--- src/rtl/vga_vram_scanout.sv ---
// VRAM scan-out engine: bit-addressed framebuffer with byte-enabled writes, frame-shadowed
// config, modulo-wrapped scrolling, row-match pulse and a blank/frame CPU wait handshake.
module vga_vram_scanout #(
    parameter int unsigned PIXEL_COUNT = 320,
    parameter int unsigned IDX_W       = 9,
    parameter int unsigned CNT_W       = 7,
    parameter int unsigned WADDR_W     = 4
) (
    input  logic               clk_i,
    input  logic               rst_i,
    input  logic               vram_we_i,
    input  logic [WADDR_W-1:0] vram_waddr_i,
    input  logic [31:0]        vram_wdata_i,
    input  logic [3:0]         vram_be_i,
    input  logic [23:0]        palette_i,
    input  logic               bpp2_i,
    input  logic [CNT_W-1:0]   x_rep_i,
    input  logic [CNT_W-1:0]   y_rep_i,
    input  logic [IDX_W-1:0]   stride_i,
    input  logic [IDX_W-1:0]   start_idx_i,
    input  logic [7:0]         match_row_i,
    input  logic               blank_i,
    input  logic               new_scanline_i,
    input  logic               new_frame_i,
    input  logic               wait_req_i,
    input  logic               wait_sel_i,
    output logic [5:0]         rgb_o,
    output logic [IDX_W-1:0]   vram_idx_o,
    output logic [7:0]         row_o,
    output logic               row_done_o,
    output logic               row_match_o,
    output logic               stall_o
);

    localparam int unsigned    NumWords = PIXEL_COUNT / 32;
    localparam logic [IDX_W:0] PixCnt   = (IDX_W+1)'(PIXEL_COUNT);

    logic [PIXEL_COUNT-1:0] vram_q;

    logic             bpp2_q, bpp2_d;
    logic [CNT_W-1:0] x_rep_q, x_rep_d;
    logic [CNT_W-1:0] y_rep_q, y_rep_d;
    logic [IDX_W-1:0] stride_q, stride_d;
    logic [IDX_W-1:0] start_q, start_d;

    logic [IDX_W-1:0] idx_q, idx_d;
    logic [IDX_W-1:0] line_base_q, line_base_d;
    logic [CNT_W-1:0] px_q, px_d;
    logic [CNT_W-1:0] py_q, py_d;
    logic [7:0]       row_q, row_d;
    logic             row_done_q, row_done_d;
    logic             row_match_q, row_match_d;
    logic [5:0]       rgb_q, rgb_d;
    logic             stall_q, stall_d;
    logic             wait_sel_q, wait_sel_d;
    logic             blank_q;

    logic [IDX_W-1:0] stride_ld, start_ld, step, next_base, idx_hi;
    logic [1:0]       ci;

    // Wrapping add; both operands are always below PIXEL_COUNT so one subtraction suffices.
    function automatic logic [IDX_W-1:0] adv(input logic [IDX_W-1:0] a,
                                             input logic [IDX_W-1:0] b);
        logic [IDX_W:0] sum;
        sum = {1'b0, a} + {1'b0, b};
        if (sum >= PixCnt) sum = sum - PixCnt;
        return sum[IDX_W-1:0];
    endfunction

    always_ff @(posedge clk_i) begin
        if (vram_we_i) begin
            for (int w = 0; w < NumWords; w++) begin
                for (int b = 0; b < 4; b++) begin
                    if (vram_waddr_i == WADDR_W'(w) && vram_be_i[b]) begin
                        vram_q[32*w + 8*b +: 8] <= vram_wdata_i[8*b +: 8];
                    end
                end
            end
        end
    end

    always_comb begin
        stride_ld = ({1'b0, stride_i} >= PixCnt) ? '0 : stride_i;
        start_ld  = ({1'b0, start_idx_i} >= PixCnt) ? '0 : start_idx_i;
        if (bpp2_i) begin
            stride_ld[0] = 1'b0;
            start_ld[0]  = 1'b0;
        end
        step      = bpp2_q ? IDX_W'(2) : IDX_W'(1);
        next_base = adv(line_base_q, stride_q);
    end

    always_comb begin
        bpp2_d      = bpp2_q;
        x_rep_d     = x_rep_q;
        y_rep_d     = y_rep_q;
        stride_d    = stride_q;
        start_d     = start_q;
        idx_d       = idx_q;
        line_base_d = line_base_q;
        px_d        = px_q;
        py_d        = py_q;
        row_d       = row_q;
        row_done_d  = 1'b0;
        row_match_d = 1'b0;

        if (new_frame_i) begin
            bpp2_d      = bpp2_i;
            x_rep_d     = x_rep_i;
            y_rep_d     = y_rep_i;
            stride_d    = stride_ld;
            start_d     = start_ld;
            idx_d       = start_ld;
            line_base_d = start_ld;
            px_d        = '0;
            py_d        = '0;
            row_d       = '0;
        end else if (new_scanline_i) begin
            px_d = '0;
            if (py_q == y_rep_q) begin
                py_d        = '0;
                line_base_d = next_base;
                idx_d       = next_base;
                row_d       = (row_q == 8'hFF) ? row_q : row_q + 8'd1;
                row_done_d  = 1'b1;
                row_match_d = (row_d == match_row_i);
            end else begin
                py_d  = py_q + CNT_W'(1);
                idx_d = line_base_q;
            end
        end else if (blank_i) begin
            px_d = '0;
        end else if (px_q == x_rep_q) begin
            px_d  = '0;
            idx_d = adv(idx_q, step);
        end else begin
            px_d = px_q + CNT_W'(1);
        end
    end

    always_comb begin
        idx_hi = idx_q + IDX_W'(1);
        ci[0]  = vram_q[idx_q];
        ci[1]  = bpp2_q && ({1'b0, idx_hi} < PixCnt) ? vram_q[idx_hi] : 1'b0;
        rgb_d  = '0;
        if (!blank_i) begin
            unique case (ci)
                2'd0: rgb_d = palette_i[5:0];
                2'd1: rgb_d = palette_i[11:6];
                2'd2: rgb_d = palette_i[17:12];
                2'd3: rgb_d = palette_i[23:18];
            endcase
        end
    end

    // A new request always wins, so the request cycle itself can never release the wait.
    always_comb begin
        stall_d    = stall_q;
        wait_sel_d = wait_sel_q;
        if (wait_req_i) begin
            stall_d    = 1'b1;
            wait_sel_d = wait_sel_i;
        end else if (stall_q) begin
            if (!wait_sel_q && blank_i && !blank_q) stall_d = 1'b0;
            if (wait_sel_q && new_frame_i)          stall_d = 1'b0;
        end
    end

    always_ff @(posedge clk_i) begin
        if (rst_i) begin
            bpp2_q      <= 1'b0;
            x_rep_q     <= CNT_W'(51);
            y_rep_q     <= CNT_W'(1);
            stride_q    <= IDX_W'(20);
            start_q     <= '0;
            idx_q       <= '0;
            line_base_q <= '0;
            px_q        <= '0;
            py_q        <= '0;
            row_q       <= '0;
            row_done_q  <= 1'b0;
            row_match_q <= 1'b0;
            rgb_q       <= '0;
            stall_q     <= 1'b0;
            wait_sel_q  <= 1'b0;
            blank_q     <= 1'b0;
        end else begin
            bpp2_q      <= bpp2_d;
            x_rep_q     <= x_rep_d;
            y_rep_q     <= y_rep_d;
            stride_q    <= stride_d;
            start_q     <= start_d;
            idx_q       <= idx_d;
            line_base_q <= line_base_d;
            px_q        <= px_d;
            py_q        <= py_d;
            row_q       <= row_d;
            row_done_q  <= row_done_d;
            row_match_q <= row_match_d;
            rgb_q       <= rgb_d;
            stall_q     <= stall_d;
            wait_sel_q  <= wait_sel_d;
            blank_q     <= blank_i;
        end
    end

    assign rgb_o       = rgb_q;
    assign vram_idx_o  = idx_q;
    assign row_o       = row_q;
    assign row_done_o  = row_done_q;
    assign row_match_o = row_match_q;
    assign stall_o     = stall_q;

endmodule

--- config.mk ---
export PLATFORM = asap7
export DESIGN_NAME = vga_vram_scanout
export DESIGN_NICKNAME = d
export VERILOG_FILES = /design/src/rtl/vga_vram_scanout.sv
export SDC_FILE = /design/constraint.sdc
export NUM_CORES = 1
export LEC_CHECK = 0
export ABC_AREA = 0
export BUFFER_PORTS_ARGS = -buffer_cell BUFx2_ASAP7_75t_R
export CORE_MARGIN = 1.5
export CORE_UTILIZATION = 40
export CORNER = BC
export DETAILED_ROUTE_END_ITERATION = 7
export GPL_ROUTABILITY_DRIVEN = 0
export PLACE_DENSITY = 0.72
export SLEW_MARGIN = 20
export SYNTH_ARGS = -nofsm -noshare
export SYNTH_HDL_FRONTEND = slang
export SYNTH_SLANG_ARGS = --single-unit
export TNS_END_PERCENT = 10
--- constraint.sdc ---
# times in ps, capacitances in fF
create_clock -name clk_i -period 330 [get_ports clk_i]
set_clock_uncertainty 15 [all_clocks]
set_input_delay 66 -clock clk_i [delete_from_list [all_inputs] [get_ports clk_i]]
set_output_delay 66 -clock clk_i [all_outputs]
set_load 5 [all_outputs]
--- asap7_excerpts/config.mk ---
# Excerpt of asap7/config.mk
# The design's config.mk overrides what is set with ?=.
export DONT_USE_CELLS          = *x1p*_ASAP7* *xp*_ASAP7*
export DONT_USE_CELLS          += SDF* ICG*
export PLACE_DENSITY ?= 0.60
export MIN_ROUTING_LAYER       ?= M2
export MIN_CLK_ROUTING_LAYER   ?= M4
export MAX_ROUTING_LAYER       ?= M7
--- asap7_excerpts/tech.lef ---
# Excerpt of asap7/lef/asap7_tech_1x_201209.lef
LAYER M2
  TYPE ROUTING ;
  DIRECTION HORIZONTAL ;
  WIDTH 0.018 ;
  PITCH 0.045 0.036 ;
END M2
LAYER M3
  TYPE ROUTING ;
  DIRECTION VERTICAL ;
  PITCH 0.036 ;
  WIDTH 0.018 ;
END M3
LAYER M4
  TYPE ROUTING ;
  DIRECTION HORIZONTAL ;
  PITCH 0.048 ;
  WIDTH 0.024 ;
END M4
LAYER M5
  TYPE ROUTING ;
  DIRECTION VERTICAL ;
  PITCH 0.048 ;
  WIDTH 0.024 ;
END M5
LAYER M6
  TYPE ROUTING ;
  DIRECTION HORIZONTAL ;
  PITCH 0.064 ;
  WIDTH 0.032 ;
END M6
LAYER M7
  TYPE ROUTING ;
  DIRECTION VERTICAL ;
  PITCH 0.064 ;
  WIDTH 0.032 ;
  TYPE ROUTING ;
  DIRECTION VERTICAL ;
END M7
# Excerpt of asap7/lef/asap7sc7p5t_28_R_1x_220121a.lef
SITE asap7sc7p5t
  CLASS CORE ;
  SIZE 0.054 BY 0.270 ;
END asap7sc7p5t
--- asap7_excerpts/setRC.tcl ---
# Excerpt of asap7/setRC.tcl
# kohm/um and fF/um, for estimates until the routed wires are extracted.
set_layer_rc -layer M2 -resistance 4.62311E-02 -capacitance 1.84542E-01
set_layer_rc -layer M3 -resistance 3.63251E-02 -capacitance 1.53955E-01
set_layer_rc -layer M4 -resistance 2.03083E-02 -capacitance 1.89434E-01
set_layer_rc -layer M5 -resistance 1.93005E-02 -capacitance 1.71593E-01
set_layer_rc -layer M6 -resistance 1.18619E-02 -capacitance 1.76146E-01
set_layer_rc -layer M7 -resistance 1.25311E-02 -capacitance 1.47030E-01
set_wire_rc -signal -resistance 3.23151E-02 -capacitance 1.73323E-01
set_wire_rc -clock -resistance 5.13971E-02 -capacitance 1.44549E-01
--- asap7_excerpts/cells.lib ---
/* Parts of the Liberty data used for synthesis and timing (excerpt, values as in the source). It
   holds, for a selection of cell families, the type with the most total area after synthesis. Some
   cells of the worst setup path after synthesis are included. Some of that path's arcs have their
   delay table, with only the index points near the path's slews and loads. Where several tables fit
   an arc's edges, the slowest sets its delay; tables that set no delay on this path are left out.
   All files have the units and conditions of the first. Other cells, attributes and tables are
   omitted. */
/* asap7/lib/NLDM/asap7sc7p5t_AO_RVT_FF_nldm_211120.lib.gz */
library (asap7sc7p5t_AO_RVT_FF_nldm_211120) {
  delay_model : table_lookup;
  capacitive_load_unit (1,ff);
  leakage_power_unit : "1pW";
  time_unit : "1ps";
  voltage_unit : "1V";
  nom_temperature : 0;
  nom_voltage : 0.77;
  operating_conditions (PVT_0P77V_0C) {
    process : 1;
    temperature : 0;
    voltage : 0.77;
  }
  lu_table_template (delay_template_7x7_x1) {
    variable_1 : input_net_transition;
    variable_2 : total_output_net_capacitance;
  }
  cell (AO21x1_ASAP7_75t_R) {
    area : 0.08748;
    leakage_power () {
      value : 82.0151;
    }
    pin (Y) {
      direction : output;
      function : "(A1 * A2) + (B)";
      timing () {
        related_pin : "B";
        timing_sense : positive_unate;
        timing_type : combinational;
        when : "(!A1 * A2)";
        cell_fall (delay_template_7x7_x1) {
          index_1 ("5, 10");
          index_2 ("0.72, 1.44");
          values ( \
            "14.9859, 17.1689", \
            "16.1007, 18.2854" \
          );
        }
      }
    }
    pin (A1) {
      direction : input;
      capacitance : 0.620008;
    }
    pin (A2) {
      direction : input;
      capacitance : 0.634173;
    }
    pin (B) {
      direction : input;
      capacitance : 0.634463;
    }
  }
}
/* asap7/lib/NLDM/asap7sc7p5t_INVBUF_RVT_FF_nldm_220122.lib.gz */
library (asap7sc7p5t_INVBUF_RVT_FF_nldm_211120) {
  lu_table_template (delay_template_7x7_x1) {
    variable_1 : input_net_transition;
    variable_2 : total_output_net_capacitance;
  }
  cell (BUFx2_ASAP7_75t_R) {
    area : 0.0729;
    leakage_power () {
      value : 86.9786;
    }
    pin (Y) {
      direction : output;
      function : "A";
    }
    pin (A) {
      direction : input;
      capacitance : 0.577042;
    }
  }
  cell (BUFx3_ASAP7_75t_R) {
    area : 0.08748;
    pin (Y) {
      direction : output;
      function : "A";
      timing () {
        related_pin : "A";
        timing_sense : positive_unate;
        timing_type : combinational;
        cell_rise (delay_template_7x7_x1) {
          index_1 ("10, 20, 40");
          index_2 ("5.76, 11.52");
          values ( \
            "17.6644, 22.9715", \
            "20.3944, 25.6585", \
            "24.0605, 29.4169" \
          );
        }
      }
    }
    pin (A) {
      direction : input;
      capacitance : 0.693513;
    }
  }
}
/* asap7/lib/NLDM/asap7sc7p5t_OA_RVT_FF_nldm_211120.lib.gz */
library (asap7sc7p5t_OA_RVT_FF_nldm_211120) {
  lu_table_template (delay_template_7x7_x1) {
    variable_1 : input_net_transition;
    variable_2 : total_output_net_capacitance;
  }
  cell (OA21x2_ASAP7_75t_R) {
    area : 0.10206;
    leakage_power () {
      value : 118.393;
    }
    pin (Y) {
      direction : output;
      function : "(A1 * B) + (A2 * B)";
    }
    pin (A1) {
      direction : input;
      capacitance : 0.618357;
    }
    pin (A2) {
      direction : input;
      capacitance : 0.64849;
    }
    pin (B) {
      direction : input;
      capacitance : 0.636321;
    }
  }
  cell (OAI21x1_ASAP7_75t_R) {
    area : 0.11664;
    pin (Y) {
      direction : output;
      function : "(!A1 * !A2) + (!B)";
      timing () {
        related_pin : "A2";
        timing_sense : negative_unate;
        timing_type : combinational;
        cell_rise (delay_template_7x7_x1) {
          index_1 ("10, 20");
          index_2 ("1.44, 2.88");
          values ( \
            "10.7015, 14.4116", \
            "12.7978, 16.8088" \
          );
        }
      }
    }
    pin (A1) {
      direction : input;
      capacitance : 1.23921;
    }
    pin (A2) {
      direction : input;
      capacitance : 1.07892;
    }
    pin (B) {
      direction : input;
      capacitance : 1.37889;
    }
  }
}
/* asap7/lib/NLDM/asap7sc7p5t_SIMPLE_RVT_FF_nldm_211120.lib.gz */
library (asap7sc7p5t_SIMPLE_RVT_FF_nldm_250407) {
  lu_table_template (delay_template_7x7) {
    variable_1 : input_net_transition;
    variable_2 : total_output_net_capacitance;
  }
  cell (AND3x1_ASAP7_75t_R) {
    area : 0.08748;
    pin (Y) {
      direction : output;
      function : "(A * B * C)";
      timing () {
        related_pin : "B";
        timing_sense : positive_unate;
        timing_type : combinational;
        cell_rise (delay_template_7x7) {
          index_1 ("5, 10, 20, 40");
          index_2 ("0.72, 1.44, 2.88, 5.76");
          values ( \
            "16.7725, 19.377, 23.8259, 31.8249", \
            "17.7186, 20.3156, 24.7689, 32.771", \
            "19.5793, 22.1907, 26.653, 34.652", \
            "22.2795, 24.9614, 29.5257, 37.6974" \
          );
        }
      }
    }
    pin (A) {
      direction : input;
      capacitance : 0.653322;
    }
    pin (B) {
      direction : input;
      capacitance : 0.612447;
    }
    pin (C) {
      direction : input;
      capacitance : 0.645417;
    }
  }
  cell (NAND2x1_ASAP7_75t_R) {
    area : 0.08748;
    cell_leakage_power : 73.0228;
    leakage_power () {
      value : 73.0228;
    }
    pin (Y) {
      direction : output;
      function : "(!A) + (!B)";
    }
    pin (A) {
      direction : input;
      capacitance : 1.07898;
    }
    pin (B) {
      direction : input;
      capacitance : 1.08055;
    }
  }
}
/* asap7/lib/NLDM/asap7sc7p5t_SEQ_RVT_FF_nldm_220123.lib */
library (asap7sc7p5t_SEQ_RVT_FF_nldm_220123) {
  cell (DFFHQNx1_ASAP7_75t_R) {
    area : 0.2916;
    leakage_power () {
      value : 150.698;
    }
    pin (QN) {
      direction : output;
      function : "IQN";
    }
    pin (CLK) {
      direction : input;
      capacitance : 0.52201;
    }
    pin (D) {
      direction : input;
      capacitance : 0.62135;
    }
    ff (IQN,IQNN) {
      clocked_on : "CLK";
      next_state : "!D";
    }
  }
}
# Word level (Yosys, flattened, before mapping)
# Index checks and enable logic that the tools add are counted.
# word_totals
reg_bits	395
inputBits	113
out_inout_bits	26
word_cells	213
# op_classes
addsub	8
n_lt_le_gt_ge	7
eq_ne	17
muxes	27
bitwise	2
n_reduce_logical	97
# ops
cell	count
$mux 9	11
$reduce_and 2->1	42
$logic_and 1x1->1	44
$pmux 6 s4	1
$ge 10x9->1 const B	2
$lt 9x10->1 const B	2
$bmux 1 s9	2
$ge 9x9->1 const B	2
$sub 9x9->9 const B	2
$eq 4x3->1 const B	4
$add 7x1->7 const B	2
$eq 7x7->1	2
$add 9x2->10	1
$add 9x9->10	1
$mux 1	10
$add 9x1->9 const B	1
$lt 9x9->1 const B	1
$add 8x1->8 const B	1
$eq 4x2->1 const B	2
$eq 4x4->1 const B	2
$eq 8x8->1	1
$eq 8x8->1 const B	1
$mux 8	1
$mux 7	1
other kinds (15)	19

# Depth between registers and ports, before layout
# logic_depth
depth_word	8
ltp_mapped	15
ltp_nobuf	12

# Least setup slack after synthesis
# OpenSTA, ideal clock, no wires.
# synth_timing
path_kind	register to register
from	register idx_q[1], in the netlist vram_idx_o[1]
to	register rgb_q[0], in the netlist rgb_o[0]
setup_ps	15.3
arrival_ps	306.6
required_ps	299.7
slack_ps	-6.9
stages_incl_launch_ff	15
path_buffers	5
synth_period_minus_slack_ps	336.9
path_cell_list	DFFHQNx1 BUFx4f BUFx4f BUFx3 BUFx3 BUFx2 NAND2x1 OA211x2 AO21x1 OA211x2 OR3x1 OA211x2 OAI21x1 AND3x1 AO22x1
# synth_via
elab_chain_len	6
elab_cells_between_ends	13
cone_classes	add/sub (1); order compare (1); eq/ne (3); mux (6); reduce/logical (2)
# synth_rtl
element	line_no	source
start: declaration	46	logic [IDX_W-1:0] idx_q, idx_d;
start signal: assignment	193	idx_q <= idx_d;
$add 9x1->9	142	idx_hi = idx_q + IDX_W'(1);
$bmux 1 s9 or $lt 9x9->1 (tied branches)	144	ci[1] = bpp2_q && ({1'b0, idx_hi} < PixCnt) ? vram_q[idx_hi] : 1'b0;
$mux 1 (implied by the code) or $logic_and 1x1->1 (tied branches)	144	
$mux 1	144	
$eq 2x2->1, or another cell as far along	147	unique case (ci)
$pmux 6 s4 *	147	
end signal: assignment	200	rgb_q <= rgb_d;
end: declaration	53	logic [5:0] rgb_q, rgb_d;
# Every way passes the cells marked *; elsewhere a longest branch is shown, timed or not. The select of a mux whose other input is x is not followed.
# A chain may end at the register's enable or synchronous reset.

# Worst setup path in the final report
# layout_timing
from	register idx_q[1], in the netlist vram_idx_o[1]
to	register rgb_q[1], in the netlist rgb_o[1]
# Same word-level chain as after synthesis.

# Cells and area after synthesis, for the excerpt's cell types
# synth_cell_usage
cell	count	area_um2
DFFHQNx1	395	115.182
OA21x2	306	31.230
NAND2x1	353	30.880
AO21x1	280	24.494
BUFx2	216	15.746
AND3x1	147	12.860
OAI21x1	29	3.383
BUFx3	18	1.575
other types (35)	1070	106.084
all cells	2814	341.434

# Worst setup path after synthesis, arc by arc
# OpenSTA, ideal clock, no wires.
# synth_launch
path_kind	register to register
launch_clk_at_ps	0.0
# synth_arcs
cell	arc	edge_in_out	in_slew_ps	load_cap_fF	arc_delay_ps
DFFHQNx1	CLK to QN	rise to rise	0.0	1.09	33.9
BUFx4f	A to Y	rise to rise	15.1	6.86	18.3
BUFx4f	A to Y	rise to rise	13.5	6.98	18.0
BUFx3	A to Y	rise to rise	13.7	8.85	21.5
BUFx3	A to Y	rise to rise	20.8	9.20	23.7
BUFx2	A to Y	rise to rise	21.6	5.96	24.1
NAND2x1	A to Y	rise to fall	20.8	0.43	6.9
OA211x2	B to Y	fall to fall	8.0	0.63	24.9
AO21x1	B to Y	fall to fall	9.2	0.57	15.5
OA211x2	A2 to Y	fall to fall	6.8	0.65	21.2
OR3x1	C to Y	fall to fall	9.2	0.43	19.5
OA211x2	B to Y	fall to fall	7.1	1.08	25.5
OAI21x1	A2 to Y	fall to rise	10.3	1.52	11.0
AND3x1	B to Y	rise to rise	15.1	2.49	24.5
AO22x1	A1 to Y	rise to rise	19.3	0.62	18.2
# synth_path_end
arrival_ps	306.6
required_ps	299.7
slack_ps	-6.9

==> results.md <==
Timing:
- Setup violations remaining at the end of the flow were counted as 6.
- In the post-route analysis, the smallest setup slack over all paths is -41.6 ps.
- The final hold violation count is 0.
- The number of max-slew violations in the final report was 0.
- The upper clock frequency limit is 2690 MHz.
- At the pin with the least slew margin, the transition time is 126 ps.
- Setup repair after global routing could not meet its margin everywhere.
- The worst slew margin relative to its limit is 0.605.
- Summed over all failing endpoints, the final setup total negative slack is -241 ps.
- The final critical-path share of the clock period is 1.13.
- The post-layout minimum cycle time is 372 ps.

Floorplanning:
- The die outline width is 32.2 um.
- The placement row count is 107.
- The die outline height is 32.2 um.
- The area of the core is 842 um2.
- The effective utilization at floorplan is 0.405.
- The die area is 1040 um2.
- The number of top-level design ports is 139.

Clock network:
- The clock-pin slew of the registers on the worst-case setup and hold paths is 15 ps.
- The clock latency reported for the late side of the worst-skew pair is 75 ps.
- TritonCTS built the clock tree.
- The number of sinks on the clock net is 395.
- The maximum root-to-sink buffer count is 3.
- The clock root buffer master is BUFx8.
- The number of clock buffers added by TritonCTS is 22.
- The H-tree depth is 1.

Synth:
- The gate count after technology mapping is 2,814.
- The mapped netlist covers 341 um2.
- For this run, the register share of the synthesized area comes to 0.337.
- The average instance in the mapped netlist occupies 0.121 um2.
- The flip-flop and latch count after synthesis is 395.
- The synthesized net count is 2,928.
- The count of warnings emitted by yosys is 1.
- The number of unique standard cell types used by synthesis is 43.

Route:
- The via density per instance is 8.33.
- The pre-antenna-repair detailed-routing pass consisted of 4 iterations.
- After detailed routing, the average wire length per cell comes to 2.87 um.
- For this run, design rule violations remaining after detail routing come to 0.
- The aggregate routed wire length is 9.35 mm.
- The antenna violation net count after detailed routing is 0.
- The initial detailed-routing violation count is 868.
- The final route contains 27,100 vias.

Run:
- The tool flagged a number of max-cap violations equal to 0.

Cells and area:
- The repair_antennas step left the layout with diodes totalling 0.
- From synthesis to final layout, the design area changed by 10.1%.
- The final layout contains 3,092 nets.
- The number of non-filler instances in the completed layout is 3,258.
- The share of final-layout standard cells stronger than drive strength 1 is 0.369.
- The number of filler cells placed in the layout is 4,170.
- The most common cell after layout, fill and taps aside is DFFHQNx1.
- In the layout the commonest cells are DFFHQNx1, NAND2x1, OA21x2.

Worst setup path:
- At the worst endpoint, the arrival time is 426 ps.
- The gate family responsible for the most delay along the worst path is compound AO/OA/AOI/OAI gates.
- STA puts the critical path data required time at 384 ps.
- The endpoint kind of the worst setup timing path is a register.
- STA classifies the critical path startpoint as a register.
- In this run the worst path has a maximum fanout of 12.
- The maximum cell stage delay along the critical path is 59 ps.
- The critical path goes through BUFx12f -> BUFx12f -> NAND2x2 -> OA21x2 -> AOI211x1 -> OA33x2 -> OA33x2 -> AO32x1 -> OR3x1 -> BUFx6f -> AND3x1 -> OR4x1 -> AO22x1.
- The slowest stage cell on the critical path is DFFHQNx3.
- The critical path buffer and inverter count is 3.
- The critical path is of the reg -> reg type.

Global route:
- For this run, the total global-route usage over all layers was measured as 0.103.
- The wire length of the first global-routing pass is 13.6 mm.
- Entering global routing, the biggest net connects 36 pins.
- The number of global-route vias before repair came to 23,400.
- The aggregate global routing overflow is 0.

Hold path:
- The path class of the tightest hold or removal check is in -> reg.

Placement:
- In this run the tool buffered the top-level ports with 138 buffer cells.
- Including well taps, the total number of placed cells is 3,188.
- The worst setup slack after placement is -34.8 ps.
- Once detailed placement completed, the half-perimeter wirelength came to 6.80 mm.

Pwr:
- VDD sags by at most 5.65 mV.
- The static power due to leakage is 249 nW.
- The design draws 0.00590 W.
- The power per unit of standard cell area is 15,700 nW/um2.

Outcome:
- The checks that failed: setup timing.
- The run finished, with violations left.
flip-flops by register name (all words and copies together) (netlist names), 6 cells and up:
| name | cells |
|---|---|
| y_rep_q | 7 |
| vram_q | 320 |
| vram_idx_o | 9 |
| row_o | 8 |
| x_rep_q | 7 |
| stride_q | 9 |
| py_q | 7 |
| px_q | 7 |
| line_base_q | 9 |
| rgb_o | 6 |
worst reg2reg max path, delay by kind of cell, from the launching register on:
family          cells  stage delay [ps]
buf+inv             3               64
simple gates        4               80
compound gates      6              148
flops               1               59
final timing paths:
| check | cells after the start | from | end | slack [ps] |
|---|---|---|---|---|
| min | 3 | vram_wdata_i[25] | vram_q[313]$_DFFE_PP_ | 3 |
| max reg2reg | 13 | vram_idx_o[1]$_SDFFE_PP0P_ | rgb_o[1]$_SDFF_PP0_ | -42 |
| min reg2reg | 1 | vram_q[313]$_DFFE_PP_ | vram_q[313]$_DFFE_PP_ | 21 |
| max | 13 | vram_idx_o[1]$_SDFFE_PP0P_ | rgb_o[1]$_SDFF_PP0_ | -42 |
cells in the mapped netlist (all sizes together):
cell type | n | area (um2)
NOR2 | 103 | 9.01
OA211 | 183 | 21.3
OA21 | 306 | 31.2
AND5 | 2 | 0.233
XNOR2 | 37 | 5.93
OA222 | 2 | 0.350
OR2 | 29 | 2.54
OR5 | 5 | 0.583
OR4 | 39 | 3.98
OA33 | 10 | 1.46
OA31 | 4 | 0.875
AND4 | 16 | 1.63
BUF | 241 | 18.2
FA | 1 | 0.204
AO221 | 59 | 8.60
AO211 | 4 | 0.933
MAJ | 2 | 0.262
AOI22 | 11 | 1.60
AO222 | 8 | 1.40
AND3 | 147 | 12.9
AO22 | 9 | 1.18
OA22 | 3 | 0.437
INV | 264 | 11.6
AND2 | 71 | 6.21
OAI21 | 29 | 3.38
AO21 | 280 | 24.5
AO32 | 21 | 2.45
DFFHQN | 395 | 115
AO33 | 1 | 0.146
XOR2 | 16 | 2.57
AO31 | 2 | 0.467
NAND2 | 353 | 30.9
NOR3 | 2 | 0.321
OR3 | 76 | 6.66
OAI22 | 10 | 1.46
AOI221 | 7 | 1.43
AOI21 | 38 | 4.43
AOI211 | 28 | 4.90
per-layer routing:
metal	GRT usage	wire length, um	share of wire	vias up
M1	-	-	-	10100
M2	0.247	3430	0.37	14800
M3	0.203	4380	0.47	2018
M4	0.0326	1300	0.14	171
M5	0.0182	232	0.025	10
M6	0.000892	7	0.00075	0
M7	0	0	0	-
what timing repair did:
action | CTS | global route
endpoints found under the setup margin | 6 | 8
setup buffers | 0 | 4
resized for setup | 2 | 13
gates cloned | 0 | 1
pin swaps | 0 | 6
endpoints found under the hold margin | 21 | 2
hold buffers | 27 | 2
through the flow:
stage          utilization  area (um2)  hold slack [ps]
6_report             0.446         376             3.29
5_1_grt              0.446         376            0.587
4_1_cts              0.444         374           0.0937
3_5_place_dp         0.431         363             21.3
3_3_place_gp         0.431         363             20.9
2_1_floorplan            -         342             19.0
logic make-up (layout without fill, tap and decap cells):
kind of cell               after synthesis  count (layout)  synth area share
xor gates and xnor gates                53              53            0.0249
AOI/OAI and AO/OA                     1015            1015             0.330
DFF                                    395             395             0.337
and+or+nand+nor                        843             843             0.219
buffers and inverters                  505             681            0.0873
adders and majority gates                3               3           0.00137
report_power, final:
part	switching, W	internal (W)
Combinational	0.000813	0.00104
Clock	0.000673	0.000767
Sequential	0.000254	0.00236
cell type report:
| type | count | area [um2] | share of cell area |
|---|---|---|---|
| clock buffer | 31 | 8.82 | 0.0235 |
| clock inverter | 5 | 0.656 | 0.00175 |
| inverter | 264 | 11.6 | 0.0308 |
| multi-input combinational | 1914 | 197 | 0.523 |
| sequential | 395 | 115 | 0.307 |
| tap | 268 | 7.81 | 0.0208 |
| timing repair buffer | 381 | 35.1 | 0.0934 |
No activity file was read; power rests on OpenSTA's default activity.
